### src/rtl/sram_fifo_pkg.sv
// -----------------------------------------------------------------------------
// sram_fifo_pkg
// Shared sizing constants, types and helpers for the SRAM-backed FIFO
// controller (sram_fifo_ctrl) and its output buffer (sram_fifo_outbuf).
//   DEPTH  : SRAM entries (power of two, matches the sram8t128x72 macro)
//   WIDTH  : data word width (matches the macro)
//   ADDR_W : SRAM address width
//   CNT_W  : total occupancy counter width (DEPTH words + 2 buffered)
// -----------------------------------------------------------------------------
package sram_fifo_pkg;

    localparam int unsigned DEPTH    = 128;
    localparam int unsigned WIDTH    = 72;
    localparam int unsigned ADDR_W   = $clog2(DEPTH);
    localparam int unsigned CNT_W    = $clog2(DEPTH + 3);
    localparam int unsigned OB_DEPTH = 2;
    localparam int unsigned OB_CNT_W = 2;

    typedef logic [WIDTH-1:0]    word_t;
    typedef logic [ADDR_W-1:0]   addr_t;
    typedef logic [CNT_W-1:0]    cnt_t;
    typedef logic [OB_CNT_W-1:0] ob_cnt_t;

    // True when the output buffer can absorb one more word next cycle, given
    // its occupancy, a read landing this cycle, and a pop this cycle:
    // occ + pend - deq < OB_DEPTH, rearranged to stay unsigned.
    function automatic logic ob_has_room(input ob_cnt_t occ,
                                         input logic    pend,
                                         input logic    deq);
        logic [2:0] w_lhs;
        logic [2:0] w_rhs;
        w_lhs = 3'(occ) + 3'(pend);
        w_rhs = 3'(OB_DEPTH) + 3'(deq);
        return (w_lhs < w_rhs);
    endfunction

endpackage : sram_fifo_pkg

### src/rtl/sram_fifo_outbuf.sv
// -----------------------------------------------------------------------------
// sram_fifo_outbuf
// Two-entry in-order output buffer that hides the SRAM read latency.
// Ports:
//   clk, reset_n   : clock, async active-low reset
//   i_clear        : synchronous flush
//   i_push         : write i_push_data at the tail (caller guarantees room)
//   i_push_data    : word to append
//   i_pop          : consumer takes the head (ignored while empty)
//   o_valid        : head entry present
//   o_data         : head entry
//   o_cnt          : occupancy (0..2)
// -----------------------------------------------------------------------------
module sram_fifo_outbuf
    import sram_fifo_pkg::*;
(
    input  logic    clk,
    input  logic    reset_n,
    input  logic    i_clear,
    input  logic    i_push,
    input  word_t   i_push_data,
    input  logic    i_pop,
    output logic    o_valid,
    output word_t   o_data,
    output ob_cnt_t o_cnt
);

    word_t   r_d0;      // head
    word_t   r_d1;      // second entry
    ob_cnt_t r_cnt;
    logic    r_valid;
    logic    w_pop;

    assign w_pop = i_pop & r_valid;

    // Storage and occupancy update; push lands in the first free slot
    // after the pop has been applied.
    always_ff @(posedge clk or negedge reset_n) begin
        if (!reset_n) begin
            r_d0    <= '0;
            r_d1    <= '0;
            r_cnt   <= '0;
            r_valid <= 1'b0;
        end else if (i_clear) begin
            r_cnt   <= '0;
            r_valid <= 1'b0;
        end else begin
            case ({w_pop, i_push})
                2'b10: begin
                    r_d0    <= r_d1;
                    r_cnt   <= r_cnt - OB_CNT_W'(1);
                    r_valid <= (r_cnt == OB_CNT_W'(2));
                end
                2'b01: begin
                    if (r_cnt == '0) begin
                        r_d0 <= i_push_data;
                    end else begin
                        r_d1 <= i_push_data;
                    end
                    r_cnt   <= r_cnt + OB_CNT_W'(1);
                    r_valid <= 1'b1;
                end
                2'b11: begin
                    if (r_cnt == OB_CNT_W'(1)) begin
                        r_d0 <= i_push_data;
                    end else begin
                        r_d0 <= r_d1;
                        r_d1 <= i_push_data;
                    end
                end
                default: ;
            endcase
        end
    end

    assign o_valid = r_valid;
    assign o_data  = r_d0;
    assign o_cnt   = r_cnt;

endmodule : sram_fifo_outbuf

### src/rtl/sram_fifo_ctrl.sv
// -----------------------------------------------------------------------------
// sram_fifo_ctrl
// Sequences the sram8t128x72 dual-port macro (port 1 read, port 2 write,
// registered 1-cycle read) as a DEPTH x WIDTH queue with valid/ready on both
// sides. A 2-entry output buffer keeps dequeue at one word per cycle.
// Macro CE1/CE2 are tied to clk at the level above.
//
// Optional build macro SRAM_FIFO_BYPASS_EN: when the SRAM and the read
// pipeline are empty and the output buffer has room, an enqueued word goes
// straight into the output buffer (1-cycle latency instead of 3).
//
// Ports:
//   clk, reset_n           : clock, async active-low reset
//   clear                  : synchronous flush pulse
//   in_valid/in_ready/in_data    : producer side
//   out_valid/out_ready/out_data : consumer side
//   count                  : words held (SRAM + in-flight read + out buffer)
//   sram_a1/csb1/oeb1/o1   : macro read port
//   sram_a2/csb2/web2/i2   : macro write port
// -----------------------------------------------------------------------------
module sram_fifo_ctrl
    import sram_fifo_pkg::*;
(
    input  logic  clk,
    input  logic  reset_n,
    input  logic  clear,
    input  logic  in_valid,
    output logic  in_ready,
    input  word_t in_data,
    output logic  out_valid,
    input  logic  out_ready,
    output word_t out_data,
    output cnt_t  count,
    output addr_t sram_a1,
    output logic  sram_csb1,
    output logic  sram_oeb1,
    input  word_t sram_o1,
    output addr_t sram_a2,
    output logic  sram_csb2,
    output logic  sram_web2,
    output word_t sram_i2
);

    addr_t   r_wr_ptr;
    addr_t   r_rd_ptr;
    cnt_t    r_sram_cnt;
    cnt_t    r_count;
    logic    r_rd_pending;

    logic    w_enq;
    logic    w_deq;
    logic    w_rd_issue;
    logic    w_bypass;
    logic    w_sram_wr;
    logic    w_ob_push;
    word_t   w_ob_data;
    logic    w_ob_valid;
    word_t   w_ob_head;
    ob_cnt_t w_ob_cnt;

    // Handshakes; in_ready depends only on registered SRAM occupancy.
    assign in_ready = (r_sram_cnt != CNT_W'(DEPTH));
    assign w_enq    = in_valid & in_ready;
    assign w_deq    = w_ob_valid & out_ready;

    // Read only words committed at an earlier edge, and only when the output
    // buffer is guaranteed a slot when the data returns next cycle.
    assign w_rd_issue = (r_sram_cnt != '0) &&
                        ob_has_room(w_ob_cnt, r_rd_pending, w_deq);

`ifdef SRAM_FIFO_BYPASS_EN
    // Nothing older than this word exists outside the out buffer, so writing
    // it there directly keeps order.
    assign w_bypass = w_enq && (r_sram_cnt == '0) && !r_rd_pending &&
                      ob_has_room(w_ob_cnt, 1'b0, w_deq);
`else
    assign w_bypass = 1'b0;
`endif

    assign w_sram_wr = w_enq & ~w_bypass;

    // Macro pins
    assign sram_a2   = r_wr_ptr;
    assign sram_i2   = in_data;
    assign sram_csb2 = ~w_sram_wr;
    assign sram_web2 = ~w_sram_wr;
    assign sram_a1   = r_rd_ptr;
    assign sram_csb1 = ~w_rd_issue;
    assign sram_oeb1 = 1'b0;

    // Returning read data has priority; bypass cannot coincide with it.
    assign w_ob_push = r_rd_pending | w_bypass;
    assign w_ob_data = r_rd_pending ? sram_o1 : in_data;

    // Pointers, occupancy counters and read pipeline flag.
    always_ff @(posedge clk or negedge reset_n) begin
        if (!reset_n) begin
            r_wr_ptr     <= '0;
            r_rd_ptr     <= '0;
            r_sram_cnt   <= '0;
            r_count      <= '0;
            r_rd_pending <= 1'b0;
        end else if (clear) begin
            r_wr_ptr     <= '0;
            r_rd_ptr     <= '0;
            r_sram_cnt   <= '0;
            r_count      <= '0;
            r_rd_pending <= 1'b0;
        end else begin
            r_wr_ptr     <= r_wr_ptr + ADDR_W'(w_sram_wr);
            r_rd_ptr     <= r_rd_ptr + ADDR_W'(w_rd_issue);
            r_sram_cnt   <= r_sram_cnt + CNT_W'(w_sram_wr) - CNT_W'(w_rd_issue);
            r_count      <= r_count + CNT_W'(w_enq) - CNT_W'(w_deq);
            r_rd_pending <= w_rd_issue;
        end
    end

    sram_fifo_outbuf u_outbuf (
        .clk         (clk),
        .reset_n     (reset_n),
        .i_clear     (clear),
        .i_push      (w_ob_push),
        .i_push_data (w_ob_data),
        .i_pop       (w_deq),
        .o_valid     (w_ob_valid),
        .o_data      (w_ob_head),
        .o_cnt       (w_ob_cnt)
    );

    assign out_valid = w_ob_valid;
    assign out_data  = w_ob_head;
    assign count     = r_count;

endmodule : sram_fifo_ctrl

### config.mk
export PLATFORM = ihp-sg13g2
export DESIGN_NAME = sram_fifo_ctrl
export DESIGN_NICKNAME = d
export VERILOG_FILES = /design/src/rtl/sram_fifo_pkg.sv /design/src/rtl/sram_fifo_outbuf.sv /design/src/rtl/sram_fifo_ctrl.sv
export SDC_FILE = /design/constraint.sdc
export NUM_CORES = 1
export LEC_CHECK = 0
export BUFFER_PORTS_ARGS = -buffer_cell sg13g2_buf_4
export CORE_UTILIZATION = 54
export CTS_BUF_LIST = sg13g2_buf_4 sg13g2_buf_8
export CTS_CLUSTER_SIZE = 8
export DETAILED_ROUTE_END_ITERATION = 10
export GPL_TIMING_DRIVEN = 0
export PLACE_DENSITY_LB_ADDON = 0.08
export SYNTH_ARGS = -nofsm -noshare
export SYNTH_HDL_FRONTEND = slang
export SYNTH_HIERARCHICAL = 1
export SYNTH_SLANG_ARGS = --single-unit
### constraint.sdc
create_clock -name clk -period 1.63 [get_ports clk]
set_input_delay 0.2445 -clock clk [delete_from_list [all_inputs] [get_ports clk]]
set_output_delay 0.2445 -clock clk [all_outputs]
set_load 0.01 [all_outputs]
### ihp-sg13g2_excerpts/config.mk
# Some lines of ihp-sg13g2/config.mk
# The design's config.mk overrides what is set with ?=.
export DONT_USE_CELLS += \
sg13g2_lgcp_1 \
sg13g2_sighold \
sg13g2_slgcp_1 \
sg13g2_dfrbp_2
export IO_PLACER_V ?= Metal2
export IO_PLACER_H ?= Metal3
export MIN_ROUTING_LAYER    ?= Metal2
export MAX_ROUTING_LAYER    ?= Metal5
### ihp-sg13g2_excerpts/tech.lef
# Some lines of ihp-sg13g2/lef/sg13g2_tech.lef
LAYER Metal2
  TYPE ROUTING ;
  DIRECTION VERTICAL ;
  PITCH 0.48 ;
  WIDTH 0.20 ;
END Metal2
LAYER Metal3
  TYPE ROUTING ;
  DIRECTION HORIZONTAL ;
  PITCH 0.42 ;
  WIDTH 0.20 ;
END Metal3
LAYER Metal4
  TYPE ROUTING ;
  DIRECTION VERTICAL ;
  PITCH 0.48 ;
  WIDTH 0.20 ;
END Metal4
LAYER Metal5
  TYPE ROUTING ;
  DIRECTION HORIZONTAL ;
  PITCH 0.42 ;
  WIDTH 0.20 ;
END Metal5
# Some lines of ihp-sg13g2/lef/sg13g2_stdcell.lef
SITE CoreSite
  CLASS CORE ;
  SIZE 0.48 BY 3.78 ;
END CoreSite
### ihp-sg13g2_excerpts/setRC.tcl
# Some lines of ihp-sg13g2/setRC.tcl
# Resistance in kohm and capacitance in pF, per um of wire. Final timing uses extracted values instead.
set_layer_rc -layer Metal2 -resistance 2.53519E-03 -capacitance 1.69121E-04
set_layer_rc -layer Metal3 -resistance 1.54329E-03 -capacitance 1.82832E-04
set_layer_rc -layer Metal4 -resistance 6.31424E-04 -capacitance 1.66454E-04
set_layer_rc -layer Metal5 -resistance 6.84051E-04 -capacitance 8.57431E-05
set_wire_rc -signal -resistance 2.07259E-03 -capacitance 1.73072E-04
set_wire_rc -clock -resistance 2.48603E-03 -capacitance 1.44812E-04
### ihp-sg13g2_excerpts/cells.lib
/* Excerpt of the cell library that the flow read, with its values unchanged. Cells: for some kinds
   of gate, the type with the most instances after synthesis (run 1). Some cells of the worst setup
   path after synthesis (run 1) are included. Delay tables are given for some arcs of that path.
   Everything else is left out. */
/* ihp-sg13g2/lib/sg13g2_stdcell_typ_1p20V_25C.lib */
library (sg13g2_stdcell_typ_1p20V_25C) {
  delay_model : table_lookup;
  capacitive_load_unit (1,pf);
  leakage_power_unit : "1pW";
  time_unit : "1ns";
  voltage_unit : "1V";
  nom_temperature : 25;
  nom_voltage : 1.2;
  operating_conditions (sg13g2_stdcell_typ_1p20V_25C) {
    process : 1;
    temperature : 25;
    voltage : 1.2;
  }
  lu_table_template (TIMING_DELAY_7x7ds1) {
    variable_1 : input_net_transition;
    variable_2 : total_output_net_capacitance;
  }
  cell (sg13g2_buf_1) {
    area : 7.2576;
    cell_leakage_power : 110.317;
    pin (X) {
      direction : "output";
      function : "A";
    }
    pin (A) {
      direction : "input";
      capacitance : 0.00226339;
    }
  }
  cell (sg13g2_buf_4) {
    area : 14.5152;
    pin (X) {
      direction : "output";
      function : "A";
      timing () {
        related_pin : "A";
        timing_sense : positive_unate;
        timing_type : combinational;
        cell_fall (TIMING_DELAY_7x7ds1) {
          index_1 ("0.0186, 0.0966, 0.174, 0.3294, 0.6408, 1.263, 2.5074");
          index_2 ("0.001, 0.0936, 0.156, 0.2592, 0.432, 0.72, 1.2");
          values ( \
            "0.0624446, 0.126646, 0.162059, 0.219971, 0.3164, 0.47678, 0.744084", \
            "0.0998451, 0.165055, 0.200625, 0.258456, 0.354944, 0.515315, 0.782426", \
            "0.124525, 0.191821, 0.227359, 0.285247, 0.381483, 0.541902, 0.809068", \
            "0.159644, 0.231784, 0.267445, 0.325087, 0.421314, 0.581694, 0.848629", \
            "0.206049, 0.287523, 0.324136, 0.381138, 0.476863, 0.636349, 0.903047", \
            "0.260422, 0.356317, 0.393672, 0.451581, 0.546171, 0.704788, 0.970741", \
            "0.316414, 0.433542, 0.476436, 0.536923, 0.632485, 0.792146, 1.05667" \
          );
        }
      }
    }
    pin (A) {
      direction : "input";
      capacitance : 0.00370215;
    }
  }
  cell (sg13g2_dfrbpq_1) {
    area : 48.9888;
    cell_leakage_power : 510.516;
    pin (Q) {
      direction : "output";
      function : "IQ";
    }
    pin (CLK) {
      direction : "input";
      capacitance : 0.00276968;
    }
    pin (D) {
      direction : "input";
      capacitance : 0.00141962;
    }
    pin (RESET_B) {
      direction : "input";
      capacitance : 0.00508666;
    }
    ff (IQ,IQN) {
      clear : "RESET_B'";
      clocked_on : "CLK";
      next_state : "D";
    }
  }
  cell (sg13g2_inv_4) {
    area : 10.8864;
    pin (Y) {
      direction : "output";
      function : "!(A)";
      timing () {
        related_pin : "A";
        timing_sense : negative_unate;
        timing_type : combinational;
        cell_fall (TIMING_DELAY_7x7ds1) {
          index_1 ("0.0186, 0.0966, 0.174, 0.3294, 0.6408, 1.263, 2.5074");
          index_2 ("0.001, 0.0936, 0.156, 0.2592, 0.432, 0.72, 1.2");
          values ( \
            "0.0162646, 0.0721143, 0.106943, 0.164463, 0.260761, 0.421334, 0.688736", \
            "0.0319803, 0.117677, 0.155566, 0.214491, 0.310953, 0.471342, 0.73874", \
            "0.0399339, 0.151627, 0.196367, 0.260684, 0.359729, 0.520436, 0.787565", \
            "0.0498548, 0.202455, 0.260076, 0.338028, 0.4494, 0.616963, 0.884761", \
            "0.0632911, 0.277363, 0.355427, 0.458509, 0.59727, 0.791468, 1.07765", \
            "0.0809626, 0.381209, 0.492814, 0.63427, 0.822692, 1.06998, 1.41155", \
            "0.10351, 0.516585, 0.67809, 0.883321, 1.14304, 1.48649, 1.93155" \
          );
        }
      }
    }
    pin (A) {
      direction : "input";
      capacitance : 0.0112211;
    }
  }
  cell (sg13g2_mux2_1) {
    area : 18.144;
    cell_leakage_power : 246.339;
    pin (X) {
      direction : "output";
      function : "(!S*A0)+(S*A1)";
    }
    pin (A0) {
      direction : "input";
      capacitance : 0.00278055;
    }
    pin (A1) {
      direction : "input";
      capacitance : 0.00288461;
    }
    pin (S) {
      direction : "input";
      capacitance : 0.00505031;
    }
  }
  cell (sg13g2_nor2_1) {
    area : 7.2576;
    cell_leakage_power : 82.9235;
    pin (Y) {
      direction : "output";
      function : "!(A+B)";
    }
    pin (A) {
      direction : "input";
      capacitance : 0.00304068;
    }
    pin (B) {
      direction : "input";
      capacitance : 0.00291906;
    }
  }
  cell (sg13g2_nor4_2) {
    area : 21.7728;
    pin (Y) {
      direction : "output";
      function : "!(A+B+C+D)";
      timing () {
        related_pin : "C";
        timing_sense : negative_unate;
        timing_type : combinational;
        cell_rise (TIMING_DELAY_7x7ds1) {
          index_1 ("0.0186, 0.0966, 0.174, 0.3294, 0.6408, 1.263, 2.5074");
          index_2 ("0.001, 0.0468, 0.078, 0.1296, 0.216, 0.36, 0.6");
          values ( \
            "0.0914896, 0.366506, 0.550948, 0.855455, 1.36546, 2.2153, 3.6316", \
            "0.115165, 0.392629, 0.577629, 0.883228, 1.39341, 2.24354, 3.6603", \
            "0.13108, 0.416917, 0.602156, 0.908036, 1.41844, 2.26848, 3.6865", \
            "0.153907, 0.466131, 0.653109, 0.959166, 1.47017, 2.32141, 3.73868", \
            "0.184139, 0.555214, 0.753106, 1.06475, 1.57717, 2.42881, 3.84633", \
            "0.230443, 0.693614, 0.92144, 1.25852, 1.78741, 2.64101, 4.05772", \
            "0.308915, 0.898428, 1.17894, 1.57503, 2.16212, 3.05847, 4.48963" \
          );
        }
      }
    }
    pin (A) {
      direction : "input";
      capacitance : 0.00575888;
    }
    pin (B) {
      direction : "input";
      capacitance : 0.00571716;
    }
    pin (C) {
      direction : "input";
      capacitance : 0.00567206;
    }
    pin (D) {
      direction : "input";
      capacitance : 0.00553397;
    }
  }
}
### Use of the excerpt's cells after synthesis (run 1)

Instances and area
* mux2_1: count 301, area 5461.3 sq um
* dfrbpq_1: count 178, area 8720.0 sq um
* buf_1: count 90, area 653.2 sq um
* nor2_1: count 30, area 217.7 sq um
* buf_4: count 9, area 130.6 sq um
* nor4_2: count 1, area 21.8 sq um
* inv_4: count 1, area 10.9 sq um
* other types (30): count 173, area 2173.4 sq um
* total: count 783, area 17389.0 sq um

### Worst setup path after synthesis (run 1), arc by arc

Ideal clock, no wire load.

* path kind: flip-flop to output port
* clock arrival at the launching flip-flop: 0.0000 ns

Arcs
* dfrbpq_1: arc CLK->Q, edge in and out rise->fall, slew at the input 0.0000 ns, load 0.0221 pF, cell delay 0.1970 ns, output arrival 0.1970 ns
* or4_1: arc A->X, edge in and out fall->fall, slew at the input 0.0751 ns, load 0.0036 pF, cell delay 0.2152 ns, output arrival 0.4122 ns
* buf_4: arc A->X, edge in and out fall->fall, slew at the input 0.0439 ns, load 0.0207 pF, cell delay 0.0883 ns, output arrival 0.5005 ns
* nor4_2: arc C->Y, edge in and out fall->rise, slew at the input 0.0315 ns, load 0.0185 pF, cell delay 0.2005 ns, output arrival 0.7010 ns
* inv_4: arc A->Y, edge in and out rise->fall, slew at the input 0.2150 ns, load 0.0257 pF, cell delay 0.0753 ns, output arrival 0.7763 ns
* buf_8: arc A->X, edge in and out fall->fall, slew at the input 0.0560 ns, load 0.0359 pF, cell delay 0.0932 ns, output arrival 0.8695 ns
* nand2_1: arc B->Y, edge in and out fall->rise, slew at the input 0.0301 ns, load 0.0232 pF, cell delay 0.0959 ns, output arrival 0.9654 ns
* buf_1: arc A->X, edge in and out rise->rise, slew at the input 0.1108 ns, load 0.0100 pF, cell delay 0.1135 ns, output arrival 1.0789 ns

* arrival: 1.0789 ns
* data required time: 1.3855 ns
* setup slack: 0.3066 ns

==> results.txt, run 1 <==
Once the floorplan was initialized, standard cells occupied 54.67% of the core. VDD sags by at most 0.009031 V. The checks that failed: max-fanout violations. The post-synth net total came out at 932. The min-delay analysis places its worst path in the category in -> reg. For this run, the top clock speed supported by timing is 646.8 MHz. In this run the cell area of the synthesized design comes to 0.01739 mm2. The longest clock path from root to sink contains 3 buffers.

Pin placement for this block handled 321 I/O pins. The run gives 4 as the yosys synthesis warning count. Most frequent standard cell in the layout excluding fill and tap cells: sg13g2_buf_4. The sequential share of the synthesized area is 50.15%. The Metal4 wire length is 637 um. The tools report the reg-to-reg endpoint as u_outbuf/o_data[36]. The cell depth of the worst min-delay path is 2.

The logs give 58620 um for the first-pass GRT wire length and 7217 for the number of vias in the routed layout. TritonCTS created 49 clock buffers. After detailed routing, the average wire length per cell comes to 31.22 um.

In this run the power density over the cells is 822.4 mW/mm2. Final RePlAce weighted congestion: 0.5788. The clock net sink count came out at 178.

Across all hold checks on the routed design, the worst slack comes to 0.08753 ns. The floorplan step set the die width to 214.5 um. Number of well-tap cells placed: 0. The worst register-to-register path begins at r_rd_pending. The run gives 0 as the max-slew violation count. The number of hold buffers added after CTS was 0. The count of buffers added on input and output ports is 318. The tools report the number of global-route vias before repair as 8040.

The worst path meets setup with 0.08383 ns of slack. The tools report the startpoint class of the critical path as a flip-flop. The run gives 1.81 ns as the required time reported for the critical path endpoint. Entering global routing, the biggest net connects 17 pins.

The total overflow left after global routing is 0. After filler insertion, the fill cell instance count of the layout stands at 1272. The tree is rooted in a sg13g2_buf_8. The logs give 0.31 ns for the clock insertion delay at the later pin of the skew report and 75.60% for the final cell utilization of the core.

After synthesis, the netlist uses 37 different library cells. The run gives 39090 um as the total detailed-routing wirelength. After detailed routing, the number of vias per cell comes to 5.764. Total length of routed Metal3 wires: 18020 um. The kind of capture point of the worst setup path was a flip-flop.

Summed over all nets, the half-perimeter wirelength after detailed placement is 31450 um. The number of nets in the layout is 1389, and the ratio of final minimum period to clock period is 94.86%. The analysis attributes to cell leakage a power of 724.9 nW. In this run the worst path has a maximum fanout of 8. The total DRC errors in the routed layout is 0, and the final antenna-violating net count is 0.

The clock period could shrink to 1.546 ns. The critical path starts at r_rd_pending. The run gives 0.08 ns as the reg-to-reg setup timing slack.

Including well taps, the total number of placed cells is 1174. The final total power is 19.78 mW, and the first-iteration detailed-routing DRC count is 277. The critical path ends at u_outbuf/o_data[36]. The H-tree was split into 5 levels.

The logs give 1 for the number of max-fanout violations in the final report and 0 for the number of hold violations in the final report. The tools report the initial antenna violation count as 0. The flow ran to the end, but the final reports show violations.

The logs give -0.7386 ns for the worst setup timing slack at the placement stage and 0.03181 mm2 for the total core area. The critical path data arrival time is 1.73 ns, and the number of placement rows is 47. The wire length the detailed router placed on Metal2 is 20430 um. The critical path is of the reg -> reg type. The clock transition at the registers of the reported paths came out at 0.03 ns.

The actual slew at the worst max-slew pin came out at 0.3300 ns. The synthesized design contains 178 register bits. Synthesis handed over a netlist of 783 instances. Leaving out fill and tap cells, the most frequent cells in the layout are sg13g2_buf_4, sg13g2_mux2_1, sg13g2_dfrbpq_1. The area growth from synthesis to layout is 38.28%. The worst pin sits at a relative slew slack of 86.84%. Number of max-capacitance violations reported: 0. The average instance in the mapped netlist occupies 22.21 um2. TritonCTS built the clock tree. Setup repair after global routing left no endpoint under its margin. The worst register-to-register path has a depth of 7. For the final database, setup skew stands at 0.007902 ns. The die extent in y was 214.5 um.

The first detailed-routing pass took 4 iterations. The repair_antennas step left the layout with diodes totalling 0. The tools report the final number of setup-violating endpoints as 0. Share of final-layout standard cells stronger than drive strength 1: 35.46%. The die covers 0.04599 mm2. The tools report the final cell count without fillers as 1252. Global routing used 11.18% of the available tracks across all layers.
[worst min path at each step]
stage | from | endpoint | slack, ns
floorplan | clear | u_outbuf/o_cnt[1] | 0.30
global placement | sram_a2[6] | sram_a2[6] | 0.30
detailed placement | u_outbuf/r_d1[31] | u_outbuf/r_d1[31] | 0.31
CTS | clear | u_outbuf/o_cnt[1] | 0.07
global route | clear | u_outbuf/o_cnt[1] | 0.07
finish | clear | u_outbuf/o_cnt[1] | 0.09
[worst max-delay path, stage by stage, from the launching register on]
cell and delay (ns):
sg13g2_dfrbpq_1 0.20, sg13g2_buf_1 0.19, sg13g2_buf_4 0.22, sg13g2_buf_1 0.17, sg13g2_buf_2 0.19, sg13g2_mux2_1 0.22
sg13g2_mux2_1 0.13, sg13g2_mux2_1 0.11
[through the flow]
stage          instance area (um2)  setup TNS, ns
2_1_floorplan                17390              0
3_3_place_gp                 22010         -3.799
3_5_place_dp                 22530         -76.72
4_1_cts                      24010       -0.01981
5_1_grt                      24050              0
6_report                     24050              0
[cell type report]
class / instances / area (um2) / share of cell area, %
clock inverter: 14 / 76.20 / 0.3169
sequential: 178 / 8729 / 36.30
tie: 1 / 7.258 / 0.03018
buffer: 115 / 1341 / 5.576
inverter: 15 / 90.72 / 0.3773
clock buffer: 49 / 1156 / 4.806
timing repair buffer: 410 / 5472 / 22.76
multi-input combinational: 470 / 7174 / 29.83
[synth_stat cells]
master             n  area share, %
sg13g2_nand2_1     6           0.25
sg13g2_or2_2       1          0.063
sg13g2_a221oi_1    2           0.17
sg13g2_or3_2       1          0.083
sg13g2_nor3_1     13           0.68
sg13g2_nor2_1     30            1.3
sg13g2_a22oi_1     6           0.37
sg13g2_nand3b_1    4           0.29
sg13g2_nand2_2     1          0.063
sg13g2_nor2b_1    12           0.63
sg13g2_a21oi_2     1          0.083
sg13g2_or3_1       2           0.15
sg13g2_nand2b_1    2           0.10
sg13g2_buf_16      7            1.8
sg13g2_or2_1       1          0.052
sg13g2_nor4_1      8           0.50
sg13g2_tielo       1          0.042
sg13g2_a21oi_1    17           0.89
sg13g2_nand3_1    11           0.57
sg13g2_nand4_1     8           0.50
sg13g2_inv_4       1          0.063
sg13g2_and3_1      6           0.44
sg13g2_nor2b_2     1          0.073
sg13g2_dfrbpq_1  178             50
sg13g2_o21ai_1     8           0.42
sg13g2_xor2_1      7           0.58
sg13g2_mux2_1    301             31
sg13g2_a21o_1      7           0.51
sg13g2_and2_1      6           0.31
sg13g2_or4_1       1          0.083
sg13g2_xnor2_1     4           0.33
sg13g2_inv_1      14           0.44
sg13g2_buf_8      13            1.8
sg13g2_mux2_2      2           0.23
sg13g2_buf_1      90            3.8
sg13g2_nor4_2      1           0.13
sg13g2_buf_4       9           0.75
[flip-flops by register name (all words and copies together) (netlist names)]
signal and cells:
sram_a2 7, sram_a1 7, r_sram_cnt 8, u_outbuf/o_cnt 2, u_outbuf/o_valid 1, u_outbuf/o_data 72
r_rd_pending 1, u_outbuf/r_d1 72, count 8
[logic make-up (layout without fill, tap and decap cells)]
logic type	Yosys count	in the layout	share of synthesized area (%)
and+or+nand+nor	115	115	6.219
AOI/OAI and AO/OA	41	41	2.440
xor gates and xnor gates	11	11	0.9182
muxes	303	303	31.64
other	1	1	0.04174
buffers and inverters	134	603	8.598
DFF	178	178	50.15
[routing by layer]
layer	track usage, %	vias to the layer above	part of all wire, %
Metal5	0	-	0
Metal4	0.1442	0	1.6
Metal3	18.57	101	46
Metal2	26.78	3326	52
Metal1	-	3790	-
[report_power, final]
part	internal [mW]	switching [mW]	total, mW
sequential	8.54	0.692	9.24
clock	2.23	1.29	3.51
combinational	4.43	2.60	7.03
total	15.2	4.58	19.8
[repair_timing]
item | in CTS | in global routing
resized for setup | 43 | 27
gates cloned | 0 | 0
setup buffers | 18 | 5
endpoints found under the hold margin | 0 | 0
pin swaps | 2 | 3
endpoints found under the setup margin | 156 | 134
Note: power is estimated with default switching activity, not from simulation.
==> run 2: changes to the inputs <==
--- a/config.mk
+++ b/config.mk
@@ -6,6 +6,7 @@
 export NUM_CORES = 1
 export LEC_CHECK = 0
 export BUFFER_PORTS_ARGS = -buffer_cell sg13g2_buf_4
+export CORE_MARGIN = 20
 export CORE_UTILIZATION = 54
 export CTS_BUF_LIST = sg13g2_buf_4 sg13g2_buf_8
 export CTS_CLUSTER_SIZE = 8
==> results.txt, run 2 (same netlist as run 1, synthesis figures left out) <==
For the pin with the worst max-slew slack, the measured transition is 0.3209 ns. The tools report the max-slew violation count as 0. The biggest cell delay along the critical path was 0.23 ns. The total DRC errors in the routed layout came out at 0.

The total I/O pin count was 321. The setup clock skew after layout is 0.005846 ns. The tools report the number of global-route vias before repair as 7925. For this configuration, the core starts out at a cell density of 55.86%. For the number of well-tap cells placed, the log shows 0. The number of nets in the layout is 1399.

The final reports fail on max-fanout violations, negative setup slack. For the clock net sink count, the log shows 178. Across the VDD grid, the largest voltage drop is 0.008205 V.

Setup repair after global routing could not meet its margin everywhere. The worst hold margin is 0.08712 ns, and the number of max-fanout violations in the final report is 1. Power spread over the standard cell area amounts to 821.4 mW/mm2. The largest individual stage delay along the critical path comes from the cell sg13g2_or4_1.

TritonCTS built the clock tree. The number of buffer cells added on primary ports is 318, and the deepest level of the CTS H-tree is 5. For this run, the top clock speed supported by timing is 608.6 MHz.

At the placement stage, the worst setup path has a slack of -0.7137 ns. The first detailed-routing pass took 4 iterations. Data on the critical path is required at its endpoint by 1.39 ns. Along the worst path, the maximum fanout reaches 4. The die is 219.5 um tall.

Overall power consumption after layout is estimated at 19.82 mW. The most frequent standard cell in the layout excluding fill and tap cells is sg13g2_buf_4. The final number of setup-violating endpoints is 2, and the number of vias in the routed layout is 7210.

The die covers 0.04816 mm2. The internal portion of the total power is 15.22 mW. Measured along the x axis, the die boundary spans 219.5 um.

The detail route stage leaves a number of antenna-violating nets equal to 0. The repair_antennas step left the layout with diodes totalling 0. The maximum number of pins on one net before global-route repair is 17. The setup path with the least slack is of type reg -> out. In the final layout, the multi-input gates occupy 0.007174 mm2.

Routability-driven placement finished with a final weighted congestion of 0.6092. The leakage component of the power came out at 678.6 nW. The sequential cells in the finished layout cover a total of 0.008729 mm2. The min-delay analysis places its worst path in the category in -> reg.

In this run the deepest clock path goes through 3 buffers. First-pass GRT wire length: 59350 um. The later pin in the worst-skew pair is clocked with a latency of 0.31 ns. The flow ran to the end, but the final reports show violations. The tools report the relative max-transition margin as 87.20%. The final cell count without fillers was 1262; the total core area was 0.03113 mm2. The combinational share of power was 35.7%; the detailed-route wire length per cell was 31.32 um. STA classifies the critical path startpoint as a flip-flop. For the initial antenna violation count, the log shows 0. Fill cells in the final layout number 1242. The logs give 49 for the total CTS buffers and 39530 um for the total detailed-routing wirelength.

For this design the total switching power over the nets is 4.600 mW. Data on the critical path arrives at its endpoint at 1.40 ns. The vias per cell is 5.713, and the first-iteration detailed-routing DRC count is 304. The switching part of the total was 23.20%.

The tree is rooted in a sg13g2_buf_8. The library cells used most frequently in the layout, excluding fill and tap cells, are sg13g2_buf_4, sg13g2_mux2_1, sg13g2_dfrbpq_1. Including well taps, the total number of placed cells is 1174. The tools report the final worst-path setup slack as -0.01299 ns.

The tools report the number of max-capacitance violations reported as 0. The critical path goes through or4_1, buf_8, nor4_2, inv_4, buf_16, nand2_2, buf_2, buf_8. The wire-length estimate of the detail-placed layout is 31630 um. The area growth from synthesis to layout is 38.78%. Clock-pin slew was measured on the worst setup and hold paths at 0.03 ns. The clock network burns 17.8% of the power. In the finished design, the share of the clock period the worst path needs comes to 100.8%. Total congestion overflow: 0. Cells with a size suffix above 1 make up 35.82% of the layout. The number of hold violations in the final report is 0, and the number of placement rows is 46.

The most prevalent standard cell on the critical path was sg13g2_buf_8. Registers are responsible for 46.5% of the overall power. The worst setup path is captured at a primary output.

Global routing used 10.83% of the available tracks across all layers. The routed design could run at a clock period as short as 1.643 ns.
run 2: changes by cell type in the layout (fill, tap and decap cells not counted), sizes merged:
cell,delta
buf,+10
run 2: stage by stage:
stage	cell area, um2	setup TNS [ns]	utilization [%]
floorplan	17390	0	-
global placement	22010	-2.868	70.68
CTS	24020	-0.04244	77.16
global route	24130	-0.3206	77.52
finish	24130	-0.01529	77.52
detailed placement	22530	-75.25	72.39
run 2: power by group through the flow:
stage                     clock (mW)  combinational [mW]  sequential, mW
after floorplan                    0                4.23            9.26
after global placement             0                6.59            9.24
after detailed placement           0                6.93            9.27
after CTS                       3.55                7.05            9.26
after global routing            3.74                7.56            9.38
final                           3.53                7.07            9.23
run 2: what timing repair did:
action / CTS / global route
endpoints found under the setup margin: 152 / 124
setup buffers: 18 / 13
resized for setup: 43 / 23
pin swaps: 3 / 3
hold buffers: 0 / 0
run 2: critical path: cells and delay by family, from the launching register on:
| kind | cells | cell delay [ns] |
|---|---|---|
| buf+inv | 5 | 0.41 |
| flops | 1 | 0.19 |
| simple gates | 3 | 0.49 |
run 2: layout make-up:
class,count,area share [%]
multi-input combinational,470,29.73
timing repair buffer,418,22.91
buffer,117,5.684
tie,1,0.03007
inverter,15,0.3759
sequential,178,36.17
clock inverter,14,0.3158
clock buffer,49,4.789
run 2: per-layer routing:
layer | GRT usage (%) | wire, um
Metal4 | 0.1010 | 871
Metal5 | 0 | 0
Metal2 | 26.17 | 20450
Metal3 | 17.92 | 18210
run 2: worst paths after layout:
kind                                   startpoint  cells after the start  slack, ns                end
worst max-delay path                r_sram_cnt[0]                      8      -0.01          sram_web2
worst min-delay path                        clear                      2       0.09  u_outbuf/o_cnt[1]
worst max register to register      r_sram_cnt[0]                     14       0.04           count[0]
worst min register to register  u_outbuf/r_d1[52]                      1       0.32  u_outbuf/r_d1[52]
max in group asynchronous                 reset_n                      5       0.41         sram_a2[3]
min in group asynchronous                 reset_n                      3       0.49  u_outbuf/r_d1[26]
==> run 3: changes to the inputs <==
--- a/config.mk
+++ b/config.mk
@@ -13,6 +13,7 @@
 export DETAILED_ROUTE_END_ITERATION = 10
 export GPL_TIMING_DRIVEN = 0
 export PLACE_DENSITY_LB_ADDON = 0.08
+export RECOVER_POWER = 50
 export SYNTH_ARGS = -nofsm -noshare
 export SYNTH_HDL_FRONTEND = slang
 export SYNTH_HIERARCHICAL = 1
==> results.txt, run 3 (same netlist as run 1, synthesis figures left out) <==
The flow ran to the end, but the final reports show violations. The checks that failed: max-fanout violations, negative setup slack. The final worst-path setup slack came out at -0.01808 ns. The topmost layer with routed signal wires was Metal4. In this design, the stage delay of the slowest critical-path cell is 0.23 ns. The floorplan step defined a core boundary enclosing 0.03113 mm2. Among cell families on the critical path, the largest total delay comes from simple AND/OR/NAND/NOR gates.

The run gives 0.08751 ns as the worst hold margin. The first detailed-routing pass took 4 iterations. The logs give 0 for the number of hold violations in the final report and 5 for the deepest level of the CTS H-tree. After detailed routing, the average wire length per cell comes to 31.42 um. The width of the die works out to 219.5 um. The number of buffer cells added on primary ports works out to 318.

The final layout contains 1399 nets. Kind of critical path: reg -> out. The number of max-fanout violations in the final report is 1.

For the leakage component of the power, the log shows 691.0 nW. The buffer and inverter count on the worst path is 5. For the total I/O pin count, the log shows 321. The repair_antennas step left the layout with diodes totalling 0. The maximum number of pins on one net before global-route repair was 17; the area growth from synthesis to layout was 34.65%.

The clock passes through at most 3 buffers. The clock transition at the registers of the reported paths was 0.03 ns; the final antenna-violating net count was 0. The post-layout minimum cycle time came out at 1.648 ns.

The vias per cell works out to 5.723. Measured against its own limit, the worst slew margin works out to 87.20%. The detailed router placed 7223 vias in this run. For this floorplan the total number of well-tap instances is 0. The number of hold buffers added after CTS came out at 0.

The setup total negative slack is -0.02469 ns. Power spread over the standard cell area amounts to 822.6 mW/mm2. The total DRC errors in the routed layout was 0.

The worst setup timing slack at the placement stage is -0.7137 ns, and the setup clock skew after layout is 0.005788 ns. The logs give 1262 for the final cell count without fillers and 0.31 ns for the clock insertion delay at the later pin of the skew report. Traced cell by cell, the critical path runs through or4_1, buf_8, nor4_2, inv_4, buf_16, nand2_2, buf_2, buf_8. Cells with a size suffix above 1 make up 24.17% of the layout.

The worst min-delay path category is in -> reg. Setup repair after global routing could not meet its margin everywhere. From bottom edge to top edge, the die measures 219.5 um. The floorplan has 46 rows. For the number of placed instances with taps included, the log shows 1174. Summing all placed instances gives a cell area of 0.02253 mm2. TritonCTS built the clock tree.

The final total power was 19.26 mW. In the layout the commonest cells are sg13g2_mux2_1, sg13g2_buf_1, sg13g2_buf_4. The post-detailed-placement half-perimeter wirelength came out at 31630 um.

Data arrives at the worst endpoint at 1.40 ns. The ratio of final minimum period to clock period is 101.1%, and the total congestion overflow is 0. Setup violations remaining at the end of the flow were counted as 2. The most prevalent standard cell on the critical path is sg13g2_buf_8. The first-iteration detailed-routing DRC count is 288.

The actual slew at the worst max-slew pin was 0.3209 ns; the final RePlAce weighted congestion was 0.6092. The first global-routing pass estimated 59350 um of wire. The total CTS buffers is 49, and the number of global-route vias before repair is 7925. The max-slew violation count came out at 0. Clock net sink count: 178.

Leaving out fill and tap cells, the most frequent cell in the layout is sg13g2_mux2_1. For this configuration, the core starts out at a cell density of 55.86%. The wire length the detailed router placed on Metal2 was 20650 um; the initial antenna violation count was 0.

The logs give 0.02341 mm2 for the final design instance area without fill and 39650 um for the total detailed-routing wirelength. The largest fanout on the critical path was 4; the area enclosed by the die boundary was 0.04816 mm2. The tree is rooted in a sg13g2_buf_8. Among all stages on the critical path, the largest delay is contributed by sg13g2_or4_1. The tools report the Metal4 wire length as 695 um. STA classifies the critical path endpoint as a primary output.

Max-cap violations in this run came to 0. Data on the critical path is required at its endpoint by 1.39 ns. Total global-route track usage: 10.83%. In the detailed route, the total length drawn on Metal3 is 18300 um. The peak supply drop was 0.007382 V.

STA classifies the critical path startpoint as a flip-flop. Cells fill 75.21% of the core in the end. Timing would allow up to 606.8 MHz.
[run 3: cell count changes in the layout (fill, tap and decap cells not counted)]
cell                  change
sg13g2_dlygate4sd2_1     +48
sg13g2_buf_4            -147
sg13g2_buf_1             +99
[run 3: final cells by class]
cell class / count / area [um2]
tie: 1 / 7.258
timing repair buffer: 418 / 4810
multi-input combinational: 470 / 7174
fill: 1313 / 7717
buffer: 117 / 1372
clock inverter: 14 / 76.20
sequential: 178 / 8729
inverter: 15 / 90.72
clock buffer: 49 / 1156
[run 3: report_power, final]
group	switching [mW]	internal (mW)
combinational	2.61	3.94
sequential	0.632	8.54
clock	1.31	2.23
total	4.55	14.7
[run 3: worst reg2reg max path, stage by stage, from the launching register on]
cell and delay [ns]:
sg13g2_dfrbpq_2 0.19, sg13g2_or4_1 0.23, sg13g2_buf_8 0.09, sg13g2_nor4_2 0.21
sg13g2_inv_4 0.07, sg13g2_buf_16 0.08, sg13g2_nand2_2 0.06, sg13g2_buf_2 0.09
sg13g2_buf_2 0.06, sg13g2_buf_2 0.06, sg13g2_buf_2 0.07, sg13g2_buf_2 0.07
sg13g2_buf_2 0.07, sg13g2_xnor2_1 0.08, sg13g2_nor2_1 0.04
[run 3: worst paths after layout]
check,cells past startpoint,startpoint,end,slack [ns]
min in group asynchronous,3,reset_n,u_outbuf/r_d1[26],0.60
min reg2reg,1,u_outbuf/o_data[32],u_outbuf/o_data[32],0.31
max in group asynchronous,5,reset_n,sram_a2[3],0.31
max reg2reg,14,r_sram_cnt[0],count[0],0.04
min,2,clear,u_outbuf/o_cnt[1],0.09
max,8,r_sram_cnt[0],sram_web2,-0.02
[run 3: what timing repair did]
item	4_1_cts	5_1_grt
gates resized for setup	43	23
pin swaps	3	3
gates cloned	0	0
setup buffers	18	13
endpoints found under the setup margin	152	124
[run 3: per-layer routing]
layer | GRT usage, % | vias to the layer above
Metal1 | - | 3807
Metal2 | 26.17 | 3316
Metal3 | 17.92 | 100
Metal4 | 0.1010 | 0
Metal5 | 0 | -
